$ cat src/rtl/stream_xform_stage.sv
// Streaming transform stage: per-beat pass/add/xor, per-frame checksum and beat count,
// registered output with a one-entry skid buffer so in_ready can be a register.
module stream_xform_stage #(
  parameter int AXI_DATA_WIDTH = 32,
  parameter int CNT_WIDTH      = 20
) (
  input  logic                      clk,
  input  logic                      rst_n,
  input  logic                      in_valid,
  input  logic [AXI_DATA_WIDTH-1:0] in_data,
  input  logic                      in_last,
  output logic                      in_ready,
  output logic                      out_valid,
  output logic [AXI_DATA_WIDTH-1:0] out_data,
  output logic                      out_last,
  input  logic                      out_ready,
  input  logic [1:0]                cfg_mode,
  input  logic [AXI_DATA_WIDTH-1:0] cfg_operand,
  input  logic                      sum_clear,
  output logic                      frame_done,
  output logic [AXI_DATA_WIDTH-1:0] frame_sum,
  output logic [CNT_WIDTH-1:0]      frame_beats
);

  typedef enum logic [1:0] {
    MODE_PASS  = 2'd0,
    MODE_ADD   = 2'd1,
    MODE_XOR   = 2'd2,
    MODE_PASS3 = 2'd3
  } xform_mode_e;

  logic                      outValid_q, outValid_d;
  logic [AXI_DATA_WIDTH-1:0] outData_q, outData_d;
  logic                      outLast_q, outLast_d;
  logic                      skidValid_q, skidValid_d;
  logic [AXI_DATA_WIDTH-1:0] skidData_q, skidData_d;
  logic                      skidLast_q, skidLast_d;
  logic                      inReady_q, inReady_d;

  logic                      frameOpen_q, frameOpen_d;
  xform_mode_e               mode_q, mode_d;
  logic [AXI_DATA_WIDTH-1:0] operand_q, operand_d;
  logic [AXI_DATA_WIDTH-1:0] acc_q, acc_d;
  logic [CNT_WIDTH-1:0]      cnt_q, cnt_d;
  logic                      done_q, done_d;
  logic [AXI_DATA_WIDTH-1:0] frameSum_q, frameSum_d;
  logic [CNT_WIDTH-1:0]      frameBeats_q, frameBeats_d;

  logic                      accIn;
  logic                      emit;
  logic                      useLatched;
  xform_mode_e               effMode;
  logic [AXI_DATA_WIDTH-1:0] effOperand;
  logic [AXI_DATA_WIDTH-1:0] xformData;
  logic [AXI_DATA_WIDTH-1:0] accBase;
  logic [AXI_DATA_WIDTH-1:0] accSum;
  logic [CNT_WIDTH-1:0]      cntBase;
  logic [CNT_WIDTH-1:0]      cntInc;

  assign accIn = in_valid & inReady_q;
  assign emit  = outValid_q & out_ready;

  // A clear in the same cycle as a beat makes that beat the first of a new frame,
  // so it must see the live configuration rather than the old latch.
  assign useLatched = frameOpen_q & ~sum_clear;

  always_comb begin
    effMode    = useLatched ? mode_q : xform_mode_e'(cfg_mode);
    effOperand = useLatched ? operand_q : cfg_operand;
    case (effMode)
      MODE_ADD: xformData = in_data + effOperand;
      MODE_XOR: xformData = in_data ^ effOperand;
      default:  xformData = in_data;
    endcase
  end

  always_comb begin
    accBase      = sum_clear ? '0 : acc_q;
    cntBase      = sum_clear ? '0 : cnt_q;
    accSum       = accBase + xformData;
    cntInc       = cntBase + CNT_WIDTH'(1);
    acc_d        = accBase;
    cnt_d        = cntBase;
    frameOpen_d  = useLatched;
    mode_d       = sum_clear ? MODE_PASS : mode_q;
    operand_d    = sum_clear ? '0 : operand_q;
    done_d       = 1'b0;
    frameSum_d   = frameSum_q;
    frameBeats_d = frameBeats_q;
    if (accIn) begin
      if (in_last) begin
        acc_d        = '0;
        cnt_d        = '0;
        frameOpen_d  = 1'b0;
        mode_d       = MODE_PASS;
        operand_d    = '0;
        done_d       = 1'b1;
        frameSum_d   = accSum;
        frameBeats_d = cntInc;
      end else begin
        acc_d = accSum;
        cnt_d = cntInc;
        if (!useLatched) begin
          frameOpen_d = 1'b1;
          mode_d      = xform_mode_e'(cfg_mode);
          operand_d   = cfg_operand;
        end
      end
    end
  end

  // The skid entry always drains into the output register before new input is taken,
  // which keeps beat order and holds in_ready low only while the skid is occupied.
  always_comb begin
    outValid_d  = outValid_q;
    outData_d   = outData_q;
    outLast_d   = outLast_q;
    skidValid_d = skidValid_q;
    skidData_d  = skidData_q;
    skidLast_d  = skidLast_q;
    if (skidValid_q) begin
      if (emit) begin
        outData_d   = skidData_q;
        outLast_d   = skidLast_q;
        skidValid_d = 1'b0;
      end
    end else if (!outValid_q || emit) begin
      outValid_d = accIn;
      if (accIn) begin
        outData_d = xformData;
        outLast_d = in_last;
      end
    end else if (accIn) begin
      skidValid_d = 1'b1;
      skidData_d  = xformData;
      skidLast_d  = in_last;
    end
    inReady_d = ~skidValid_d;
  end

  always_ff @(posedge clk or negedge rst_n) begin
    if (!rst_n) begin
      outValid_q   <= 1'b0;
      outData_q    <= '0;
      outLast_q    <= 1'b0;
      skidValid_q  <= 1'b0;
      skidData_q   <= '0;
      skidLast_q   <= 1'b0;
      inReady_q    <= 1'b1;
      frameOpen_q  <= 1'b0;
      mode_q       <= MODE_PASS;
      operand_q    <= '0;
      acc_q        <= '0;
      cnt_q        <= '0;
      done_q       <= 1'b0;
      frameSum_q   <= '0;
      frameBeats_q <= '0;
    end else begin
      outValid_q   <= outValid_d;
      outData_q    <= outData_d;
      outLast_q    <= outLast_d;
      skidValid_q  <= skidValid_d;
      skidData_q   <= skidData_d;
      skidLast_q   <= skidLast_d;
      inReady_q    <= inReady_d;
      frameOpen_q  <= frameOpen_d;
      mode_q       <= mode_d;
      operand_q    <= operand_d;
      acc_q        <= acc_d;
      cnt_q        <= cnt_d;
      done_q       <= done_d;
      frameSum_q   <= frameSum_d;
      frameBeats_q <= frameBeats_d;
    end
  end

  assign in_ready    = inReady_q;
  assign out_valid   = outValid_q;
  assign out_data    = outData_q;
  assign out_last    = outLast_q;
  assign frame_done  = done_q;
  assign frame_sum   = frameSum_q;
  assign frame_beats = frameBeats_q;

endmodule

$ cat config.mk
export PLATFORM = ihp-sg13g2
export DESIGN_NAME = stream_xform_stage
export DESIGN_NICKNAME = d
export VERILOG_FILES = /design/src/rtl/stream_xform_stage.sv
export SDC_FILE = /design/constraint.sdc
export NUM_CORES = 1
export LEC_CHECK = 0
export BUFFER_PORTS_ARGS = -buffer_cell sg13g2_buf_2
export CORE_ASPECT_RATIO = 0.6
export CORE_MARGIN = 22
export CORE_UTILIZATION = 56
export CTS_BUF_LIST = sg13g2_buf_4 sg13g2_buf_8
export DETAILED_ROUTE_END_ITERATION = 10
export HOLD_SLACK_MARGIN = 0.05
export PLACE_DENSITY = 0.78
export SYNTH_ARGS = -nofsm -noshare
export SYNTH_HDL_FRONTEND = slang
export SYNTH_SLANG_ARGS = --single-unit
$ cat constraint.sdc
create_clock -name clk -period 3.6 [get_ports clk]
set_input_delay 0 -clock clk [delete_from_list [all_inputs] [get_ports clk]]
set_output_delay 0 -clock clk [all_outputs]
set_load 0.02 [all_outputs]
==> results.txt, run 1 <==
WHS: 0.0666 ns
sequential share of power: 0.585
Util after Layout: 0.688
sequential fraction of the synthesis area: 0.366
crit-path max cell delay: 0.26 ns
CTS Buffer Depth: 3
Final nets: 2714
Rows: 45
Relative slew margins: 0.720
first-pass GRT wire length: 111000 µm
initial antenna violation count: 0
Unique masters post-synth: 37
RSZ-0062 raised after global routing: yes
clock skew after layout: 0.0265 ns
initial core utilization: 0.570
die width: 333 µm
worst-margin pin slew: 0.702 ns
final non-filler cell area: 33800 µm²
syn nets: 2127
Tap Cells: 0
synth warn: 1
CTS tree: done
pre-CTS WS: -0.863 ns
TritonCTS buffer count: 32
CTS root buf: buf_8
drt first pass iters: 5
1st-iter DRT viols: 1108
WL/cell: 27.0 µm
power share of the combinational group: 0.177
Worst Setup Path Type: flop to flop
max-cap viol count: 0
layout cell share with drive strength beyond 1: 0.143
Sw Ratio: 0.222
ant diodes: 0
Die Y: 217 µm
grt ovf: 0
crit-path max FO: 7
Top delay family on crit path: compound AO/OA/AOI/OAI gates
Metal3 wire len: 31700 µm
worst setup margin: -0.818 ns
Clk pwr share: 0.238
P_leak: 1150 nW
status: finished, violations left
Int Pwr: 4.29 mW
die area: 72200 µm²
Final setup viols: 42
Critical-path top delay cell: or4_1
Total Wirelength: 71400 µm
Main synth FF type: dfrbpq_1
core area: 49100 µm²
Setup crit end kind: flop
Synth Area per Inst: 13.6 µm²
antenna viol nets, final: 0
Final min period: 4.42 ns
largest net degree at the start of global routing: 9
clk slew on worst S/H paths: 0.03 ns
Routed Metal2 length: 34800 µm
synthesized instance count: 2055
Max Clock Freq: 226 MHz
max-fanout violation count: 0
Critical Path RT: 3.76 ns
worst min-delay path class: input pin to async pin
CP Data Arrival Time: 4.58 ns
CTS Sinks: 209
Avg Vias per Cell: 6.39
WL Metal4: 4750 µm
DR vias: 16900
final hold vios: 0
Switch Pwr: 1.22 mW
Cell Pwr Density: 163 nW/µm²
DRC Markers: 0
GRT Total Usage: 0.126
IO Count: 160
Top Metal Used: Metal5
port buffer count: 159
Buf+Inv Stages, Crit Path: 11
Yosys reg bits: 209
# fillers: 2458
Worst setup SP type: flop
layout overhead on the synthesized area: 20.7%
failing checks: setup timing
vias in the first global route: 16400
H-tree lvl count: 2
detailed-placement wirelength estimate: 54800 µm
synthesized cell area: 28000 µm²
final slew viol count: 0
Tcrit/Tclk final: 1.23
VDD IR max: 4.03 mV
Post-DP Area: 31200 µm²
gpl congestion: 0.531
Clk Latency, worst-skew pair: 0.30 ns
-- stage by stage --
step	TNS (ns)	power, mW	std cells
final	-14.89	5.52	2644
after global routing	-26.74	5.69	2644
after CTS	-9.81	5.46	2634
after detailed placement	-11.64	4.12	2473
after global placement	-7.13	4.09	2473
after floorplan	-0.888	3.78	2055
-- worst paths after layout --
kind	to	depth (start not counted)	slack (ns)	start
setup / recovery	frame_sum[29]	34	-0.82	frameOpen_q
hold / removal	skidData_q[23]	2	0.07	rst_n
setup reg to reg	frame_sum[29]	34	-0.82	frameOpen_q
hold reg to reg	frame_beats[3]	2	0.28	frame_beats[3]
max in group asynchronous	out_data[11]	6	2.56	rst_n
min in group clk	skidData_q[19]	3	0.08	in_data[19]
-- state kept, by name, summed over array words and instances, names as in the netlist, 2 cells and up --
register and flops:
acc_q 32, cnt_q 20, frame_beats 20, frame_sum 32, mode_q 2, operand_q 32
out_data 32, skidData_q 32
-- layout by cell type (no fill, tap or decap), drive strengths merged --
| cell | count |
|---|---|
| buf | 835 |
| nand2 | 265 |
| o21ai | 264 |
| dfrbpq | 209 |
| nor2 | 146 |
| a21oi | 125 |
| inv | 118 |
| xnor2 | 86 |
| mux2 | 80 |
| a22oi | 65 |
| and2 | 52 |
| nand3 | 48 |
| nor3 | 44 |
| a21o | 40 |
| a221oi | 36 |
| nand2b | 28 |
| or2 | 26 |
| xor2 | 25 |
| nand4 | 23 |
| nor2b | 22 |
| nor4 | 22 |
| and3 | 21 |
| nand3b | 17 |
| or3 | 16 |
| dlygate4sd3 | 12 |
| or4 | 10 |
| and4 | 9 |
-- routing by layer --
layer | track usage | vias to the layer above
Metal4 | 0.00531 | 23
Metal1 | - | 8274
Metal5 | 0 | -
Metal2 | 0.307 | 7738
Metal3 | 0.203 | 850
-- power by group through the flow --
| stage | Sequential (mW) | Clock [mW] | Combinational [mW] |
|---|---|---|---|
| 4_1_cts | 3.23 | 1.31 | 0.925 |
| 6_report | 3.23 | 1.32 | 0.974 |
| 3_3_place_gp | 3.26 | 0 | 0.828 |
| 2_1_floorplan | 3.29 | 0 | 0.484 |
| 3_5_place_dp | 3.26 | 0 | 0.855 |
| 5_1_grt | 3.23 | 1.40 | 1.06 |
-- area by class of cell --
cell class                 count  area, µm²  area share
multi-input combinational   1470      15200       0.450
clock buffer                  33        778      0.0230
timing repair buffer         814       6910       0.205
clock inverter                 3       21.8    0.000644
sequential                   209      10200       0.303
inverter                     115        639      0.0189
-- what timing repair did --
item,in CTS,in global routing
resized for setup,82,68
setup endpoints to repair,34,54
setup buffers,116,36
endpoints found under the hold margin,15,0
hold buffers,12,0
pin swaps,77,87
-- kinds of logic after synthesis --
group	share of synthesized area
simple gates	0.234
compound gates	0.189
buf+inv	0.101
flops	0.366
xor+xnor	0.0576
mux	0.0519
-- synth_stat cells, types with 42 or more instances --
cell type | n | area (µm²)
a21oi_1 | 118 | 1070
a22oi_1 | 65 | 705
and2_1 | 52 | 472
buf_1 | 202 | 1470
dfrbpq_1 | 209 | 10200
inv_1 | 115 | 626
mux2_1 | 79 | 1430
nand2_1 | 264 | 1920
nand3_1 | 48 | 435
nor2_1 | 146 | 1060
nor3_1 | 42 | 381
o21ai_1 | 264 | 2400
xnor2_1 | 86 | 1250
Power figures use the tool's default switching activity.
==> run 2: changes to the inputs <==
--- a/config.mk
+++ b/config.mk
@@ -8,11 +8,12 @@
 export BUFFER_PORTS_ARGS = -buffer_cell sg13g2_buf_2
 export CORE_ASPECT_RATIO = 0.6
 export CORE_MARGIN = 22
-export CORE_UTILIZATION = 56
+export CORE_UTILIZATION = 67
 export CTS_BUF_LIST = sg13g2_buf_4 sg13g2_buf_8
 export DETAILED_ROUTE_END_ITERATION = 10
+export GPL_TIMING_DRIVEN = 0
 export HOLD_SLACK_MARGIN = 0.05
-export PLACE_DENSITY = 0.78
+export PLACE_DENSITY = 0.88
 export SYNTH_ARGS = -nofsm -noshare
 export SYNTH_HDL_FRONTEND = slang
 export SYNTH_SLANG_ARGS = --single-unit
==> constraint.sdc (replaced) <==
create_clock -name clk -period 5.22 [get_ports clk]
set_input_delay 0 -clock clk [delete_from_list [all_inputs] [get_ports clk]]
set_output_delay 0 -clock clk [all_outputs]
set_load 0.02 [all_outputs]
==> results.txt, run 2 (synthesis gave the netlist of run 1 again) <==
Rows: 41 (-8.9%)
Total Wirelength: 76300 µm (+6.9%)
1st-iter DRT viols: 1496 (+35%)
initial core utilization: 0.685 (+0.115)
CTS Buffer Depth: 3 (unchanged)
vias in the first global route: 15500 (-5.1%)
layout cell share with drive strength beyond 1: 0.108 (-0.0345)
crit-path max cell delay: 0.29 ns (+0.03 ns)
antenna viol nets, final: 0 (unchanged)
Critical Path RT: 5.36 ns (+1.60 ns)
CP Data Arrival Time: 5.11 ns (+0.53 ns)
final hold vios: 0 (unchanged)
Reg2Reg Setup Slack: 0.25 ns (+1.07 ns)
Critical-path top delay cell: a221oi_1
final slew viol count: 0 (unchanged)
Final min period: 4.97 ns (+0.554 ns)
Tcrit/Tclk final: 0.952 (-0.275)
IO Count: 160 (unchanged)
Worst setup SP type: flop
DRC Markers: 0 (unchanged)
Tap Cells: 0 (unchanged)
grt ovf: 0 (unchanged)
worst min-delay path class: input pin to flop
WHS: 0.0777 ns (+0.0111 ns)
min-delay src: in_last
Avg Vias per Cell: 6.88 (+7.7%)
Cell Pwr Density: 119 nW/µm² (-27%)
TritonCTS buffer count: 32 (unchanged)
Setup crit end: frame_sum[31]
port buffer count: 131 (-18%)
commonest non-fill, non-tap cell in the layout: buf_1
worst flop-to-flop path startpoint: frameOpen_q
Final setup viols: 0 (-100%)
VDD IR max: 2.30 mV (-43%)
Clk Latency, worst-skew pair: 0.29 ns (about the same)
# fillers: 1848 (-25%)
Final nets: 2450 (-9.7%)
commonest cells after routing, fill and taps aside: buf_1, nand2_1, o21ai_1
ant diodes: 0 (unchanged)
r2r worst-path depth: 35 (+2.9%)
gpl congestion: 0.526 (-0.79%)
most frequent cell on the critical path: buf_8
P_leak: 778 nW (-32%)
CP Depth: 35 (+2.9%)
Top delay family on crit path: compound AO/OA/AOI/OAI gates
clk slew on worst S/H paths: 0.04 ns (about the same)
max-fanout violation count: 0 (unchanged)
DP Cell Count: 2320 (-6.2%)
CTS Sinks: 209 (unchanged)
Die Y: 202 µm (-6.8%)
die width: 308 µm (-7.4%)
WL/cell: 32.1 µm (+19%)
layout overhead on the synthesized area: 12.0%
core area: 40800 µm² (-17%)
Max Clock Freq: 201 MHz (-11%)
Worst Setup Path Type: flop to flop
drt first pass iters: 5 (unchanged)
die area: 62300 µm² (-14%)
Util after Layout: 0.768 (+0.0793)
r2r endpoint: frame_sum[31]
Relative slew margins: 0.838 (+0.118)
clock skew after layout: 0.0230 ns (-0.00349 ns)
status: finished, final reports clean
worst-margin pin slew: 0.406 ns (-0.296 ns)
initial antenna violation count: 0 (unchanged)
H-tree lvl count: 2 (unchanged)
critical path launch point: frameOpen_q
CTS root buf: buf_8
detailed-placement wirelength estimate: 61800 µm (+13%)
DR vias: 16400 (-3.1%)
max-cap viol count: 0 (unchanged)
Buf+Inv Stages, Crit Path: 12 (+1)
GRT Total Usage: 0.155 (+0.0290)
crit-path max FO: 8 (+1)
setup TNS: 0 ns (+14.89 ns)
first-pass GRT wire length: 114000 µm (+2.2%)
CTS tree: done
largest net degree at the start of global routing: 9 (unchanged)
non-filler cells in the finished layout: 2379 (-10%)
Setup crit end kind: flop
## run 2: changes by cell type in the layout (fill, tap and decap cells not counted), sizes merged
cell | before | now
dlygate4sd3 | 12 | 9
inv | 118 | 117
buf | 835 | 574
## run 2: power breakdown
group          switching (mW)  internal [mW]
clock network           0.437          0.471
registers              0.0153           2.21
logic                   0.372          0.214
total                   0.825           2.90
## run 2: worst register-to-register path, delay by kind of cell, from the launching register on
kind	cells	stage delay, ns
AO/OA/AOI/OAI	13	1.83
buffers and inverters	12	1.39
AND/OR/NAND/NOR	7	0.97
multiplexers	2	0.29
flip-flops	1	0.19
XOR/XNOR	1	0.14
## run 2: worst min path at each step
stage	slack (ns)	end	cells after the start
2_1_floorplan	0.09	in_ready	1
3_3_place_gp	0.19	skidValid_q	2
3_5_place_dp	0.21	skidValid_q	2
4_1_cts	0.06	operand_q[24]	5
5_1_grt	0.08	frame_done	4
6_report	0.08	frame_done	4
## run 2: area by class of cell
cell class | count | area [µm²] | area share
flip-flops and latches | 209 | 10200 | 0.327
clock inverters | 2 | 23.6 | 0.000752
repair buffers | 291 | 2550 | 0.0815
plain buffers | 259 | 2200 | 0.0702
inverters | 115 | 626 | 0.0200
multi-input cells | 1470 | 14900 | 0.476
clock buffers | 33 | 778 | 0.0248
## run 2: repair_timing
| action | CTS | global route |
|---|---|---|
| endpoints found under the setup margin | 24 | 6 |
| setup buffers | 5 | 12 |
| pin swaps | 4 | 20 |
| resized for setup | 14 | 14 |
| endpoints found under the hold margin | 11 | 0 |
| hold buffers | 9 | 0 |
## run 2: per-stage QoR
| stage | power (mW) | instance area (µm²) | setup slack, ns |
|---|---|---|---|
| after detailed placement | 2.81 | 30200 | -0.810 |
| final | 3.72 | 31400 | 0.248 |
| after global placement | 2.78 | 29200 | 0.610 |
| after floorplan | 2.60 | 28000 | 1.43 |
| after global routing | 3.81 | 31400 | -0.00640 |
| after CTS | 3.69 | 31200 | 0.0139 |
## run 2: per-layer routing
layer   vias up  GRT usage  wire length, µm
Metal1     7723          -                -
Metal2     7557      0.349            33500
Metal3     1053      0.270            36300
Metal4       30    0.00785             6180
Metal5        -          0              288
==> run 3: changes to the inputs <==
--- a/config.mk
+++ b/config.mk
@@ -7,7 +7,6 @@
 export LEC_CHECK = 0
 export BUFFER_PORTS_ARGS = -buffer_cell sg13g2_buf_2
 export CORE_ASPECT_RATIO = 0.6
-export CORE_MARGIN = 22
 export CORE_UTILIZATION = 67
 export CTS_BUF_LIST = sg13g2_buf_4 sg13g2_buf_8
 export DETAILED_ROUTE_END_ITERATION = 10
==> results.txt, run 3 (synthesis gave the netlist of run 1 again) <==
Die Y: 193 µm (-4.4%)
Final nets: 2444 (-0.24%)
initial core utilization: 0.685 (unchanged)
max-fanout violation count: 0 (unchanged)
CTS Buffer Depth: 3 (unchanged)
Hold Path Cell Cnt: 4 (unchanged)
ant diodes: 0 (unchanged)
Critical Path RT: 5.37 ns (about the same)
CP Data Arrival Time: 5.14 ns (+0.03 ns)
Max Clock Freq: 200 MHz (-0.41%)
grt ovf: 0 (unchanged)
DRC Markers: 0 (unchanged)
IO Count: 160 (unchanged)
gpl congestion: 0.516 (-1.9%)
GRT Total Usage: 0.167 (+0.0124)
Total Wirelength: 74800 µm (-1.9%)
Final setup viols: 0 (unchanged)
H-tree lvl count: 2 (unchanged)
layout overhead on the synthesized area: 11.7%
layer with the highest usage: Metal2
DP Cell Count: 2319 (-0.043%)
layout cell share with drive strength beyond 1: 0.109 (+0.000274)
1st-iter DRT viols: 1619 (+8.2%)
crit-path max FO: 8 (unchanged)
P_leak: 780 nW (+0.34%)
WL/cell: 31.5 µm (-1.7%)
Routed Metal2 length: 32700 µm (-2.2%)
max-cap viol count: 0 (unchanged)
Metal4 GRT Util: 0.00654 (-0.00131)
worst min-delay path class: input pin to flop
non-filler cells in the finished layout: 2373 (-0.25%)
worst setup margin: 0.227 ns (-0.0206 ns)
Clk Latency, worst-skew pair: 0.29 ns (about the same)
first-pass GRT wire length: 113000 µm (-0.63%)
# fillers: 1852 (+0.22%)
CTS Sinks: 209 (unchanged)
die area: 57800 µm² (-7.2%)
antenna viol nets, final: 0 (unchanged)
Tcrit/Tclk final: 0.956 (+0.00394)
Tap Cells: 0 (unchanged)
VDD IR max: 3.53 mV (+54%)
Relative slew margins: 0.850 (+0.0116)
final non-filler cell area: 31300 µm² (-0.25%)
initial antenna violation count: 0 (unchanged)
Metal3 wire len: 35300 µm (-2.8%)
Critical-path top delay cell: a221oi_1
Setup crit end kind: flop
Final Power: 3.71 mW (-0.37%)
die width: 299 µm (-2.9%)
CTS root buf: buf_8
Avg Vias per Cell: 6.90 (+0.38%)
Worst setup SP type: flop
drt first pass iters: 5 (unchanged)
port buffer count: 131 (unchanged)
clock skew after layout: 0.0228 ns (-0.000197 ns)
grt Metal2 use: 0.383 (+0.0336)
core area: 40800 µm² (unchanged)
WL Metal4: 5910 µm (-4.4%)
pre-CTS WS: -0.764 ns (+0.0458 ns)
DR vias: 16400 (+0.12%)
TritonCTS buffer count: 32 (unchanged)
detailed-placement wirelength estimate: 60500 µm (-2.1%)
GR Layer Usage Metal3: 0.286 (+0.0157)
largest net degree at the start of global routing: 9 (unchanged)
Cell Pwr Density: 119 nW/µm² (-0.12%)
status: finished, final reports clean
vias in the first global route: 15500 (+0.084%)
worst-margin pin slew: 0.377 ns (-0.0290 ns)
WHS: 0.0786 ns (+0.000901 ns)
commonest non-fill, non-tap cell in the layout: buf_1
CTS tree: done
final slew viol count: 0 (unchanged)
r2r worst-path depth: 35 (unchanged)
Rows: 41 (unchanged)
commonest cells after routing, fill and taps aside: buf_1, nand2_1, o21ai_1
crit-path max cell delay: 0.29 ns (about the same)
Worst Setup Path Type: flop to flop
Final min period: 4.99 ns (+0.0206 ns)
Post-DP Area: 30100 µm² (about the same)
final hold vios: 0 (unchanged)
clk slew on worst S/H paths: 0.04 ns (about the same)
run 3: final timing paths:
kind	startpoint	end	slack, ns
min in group asynchronous	rst_n	skidData_q[31]	0.35
min	in_last	frame_done	0.08
max in group asynchronous	rst_n	frame_sum[4]	4.15
min reg2reg	frame_sum[5]	frame_sum[5]	0.28
max reg2reg	frameOpen_q	frame_sum[31]	0.23
max	frameOpen_q	frame_sum[31]	0.23
run 3: area by class of cell:
type | count | area [µm²] | area share
repair buffers | 284 | 2480 | 0.0793
inverters | 115 | 626 | 0.0200
multi-input cells | 1470 | 14900 | 0.477
flip-flops and latches | 209 | 10200 | 0.327
plain buffers | 260 | 2200 | 0.0704
clock inverters | 2 | 23.6 | 0.000754
clock buffers | 33 | 778 | 0.0249
run 3: what timing repair did:
item	in CTS	in global routing
setup buffers	1	10
hold buffers	9	0
pin swaps	2	13
resized for setup	13	11
setup endpoints to repair	24	8
endpoints found under the hold margin	11	0
run 3: critical path: cells and delay by family, from the launching register on:
| kind | cells | cell delay, ns |
|---|---|---|
| AOI/OAI and AO/OA | 13 | 1.92 |
| buffers and inverters | 13 | 1.52 |
| and+or+nand+nor | 6 | 0.68 |
| muxes | 2 | 0.37 |
| DFF | 1 | 0.18 |
| xor gates and xnor gates | 1 | 0.18 |
run 3: metrics by stage:
stage          TNS (ns)   util
2_1_floorplan         0      -
5_1_grt        -0.00535  0.766
3_3_place_gp          0  0.715
3_5_place_dp      -7.59  0.738
4_1_cts               0  0.763
6_report              0  0.766
run 3: power breakdown:
part / switching, mW / internal (mW)
logic: 0.368 / 0.212
registers: 0.0160 / 2.21
clock network: 0.430 / 0.470
total: 0.813 / 2.89
run 3: routing by layer:
| metal | up-vias | share of wire |
|---|---|---|
| Metal1 | 7719 | - |
| Metal2 | 7562 | 0.44 |
| Metal3 | 1046 | 0.47 |
| Metal4 | 56 | 0.079 |
| Metal5 | - | 0.012 |
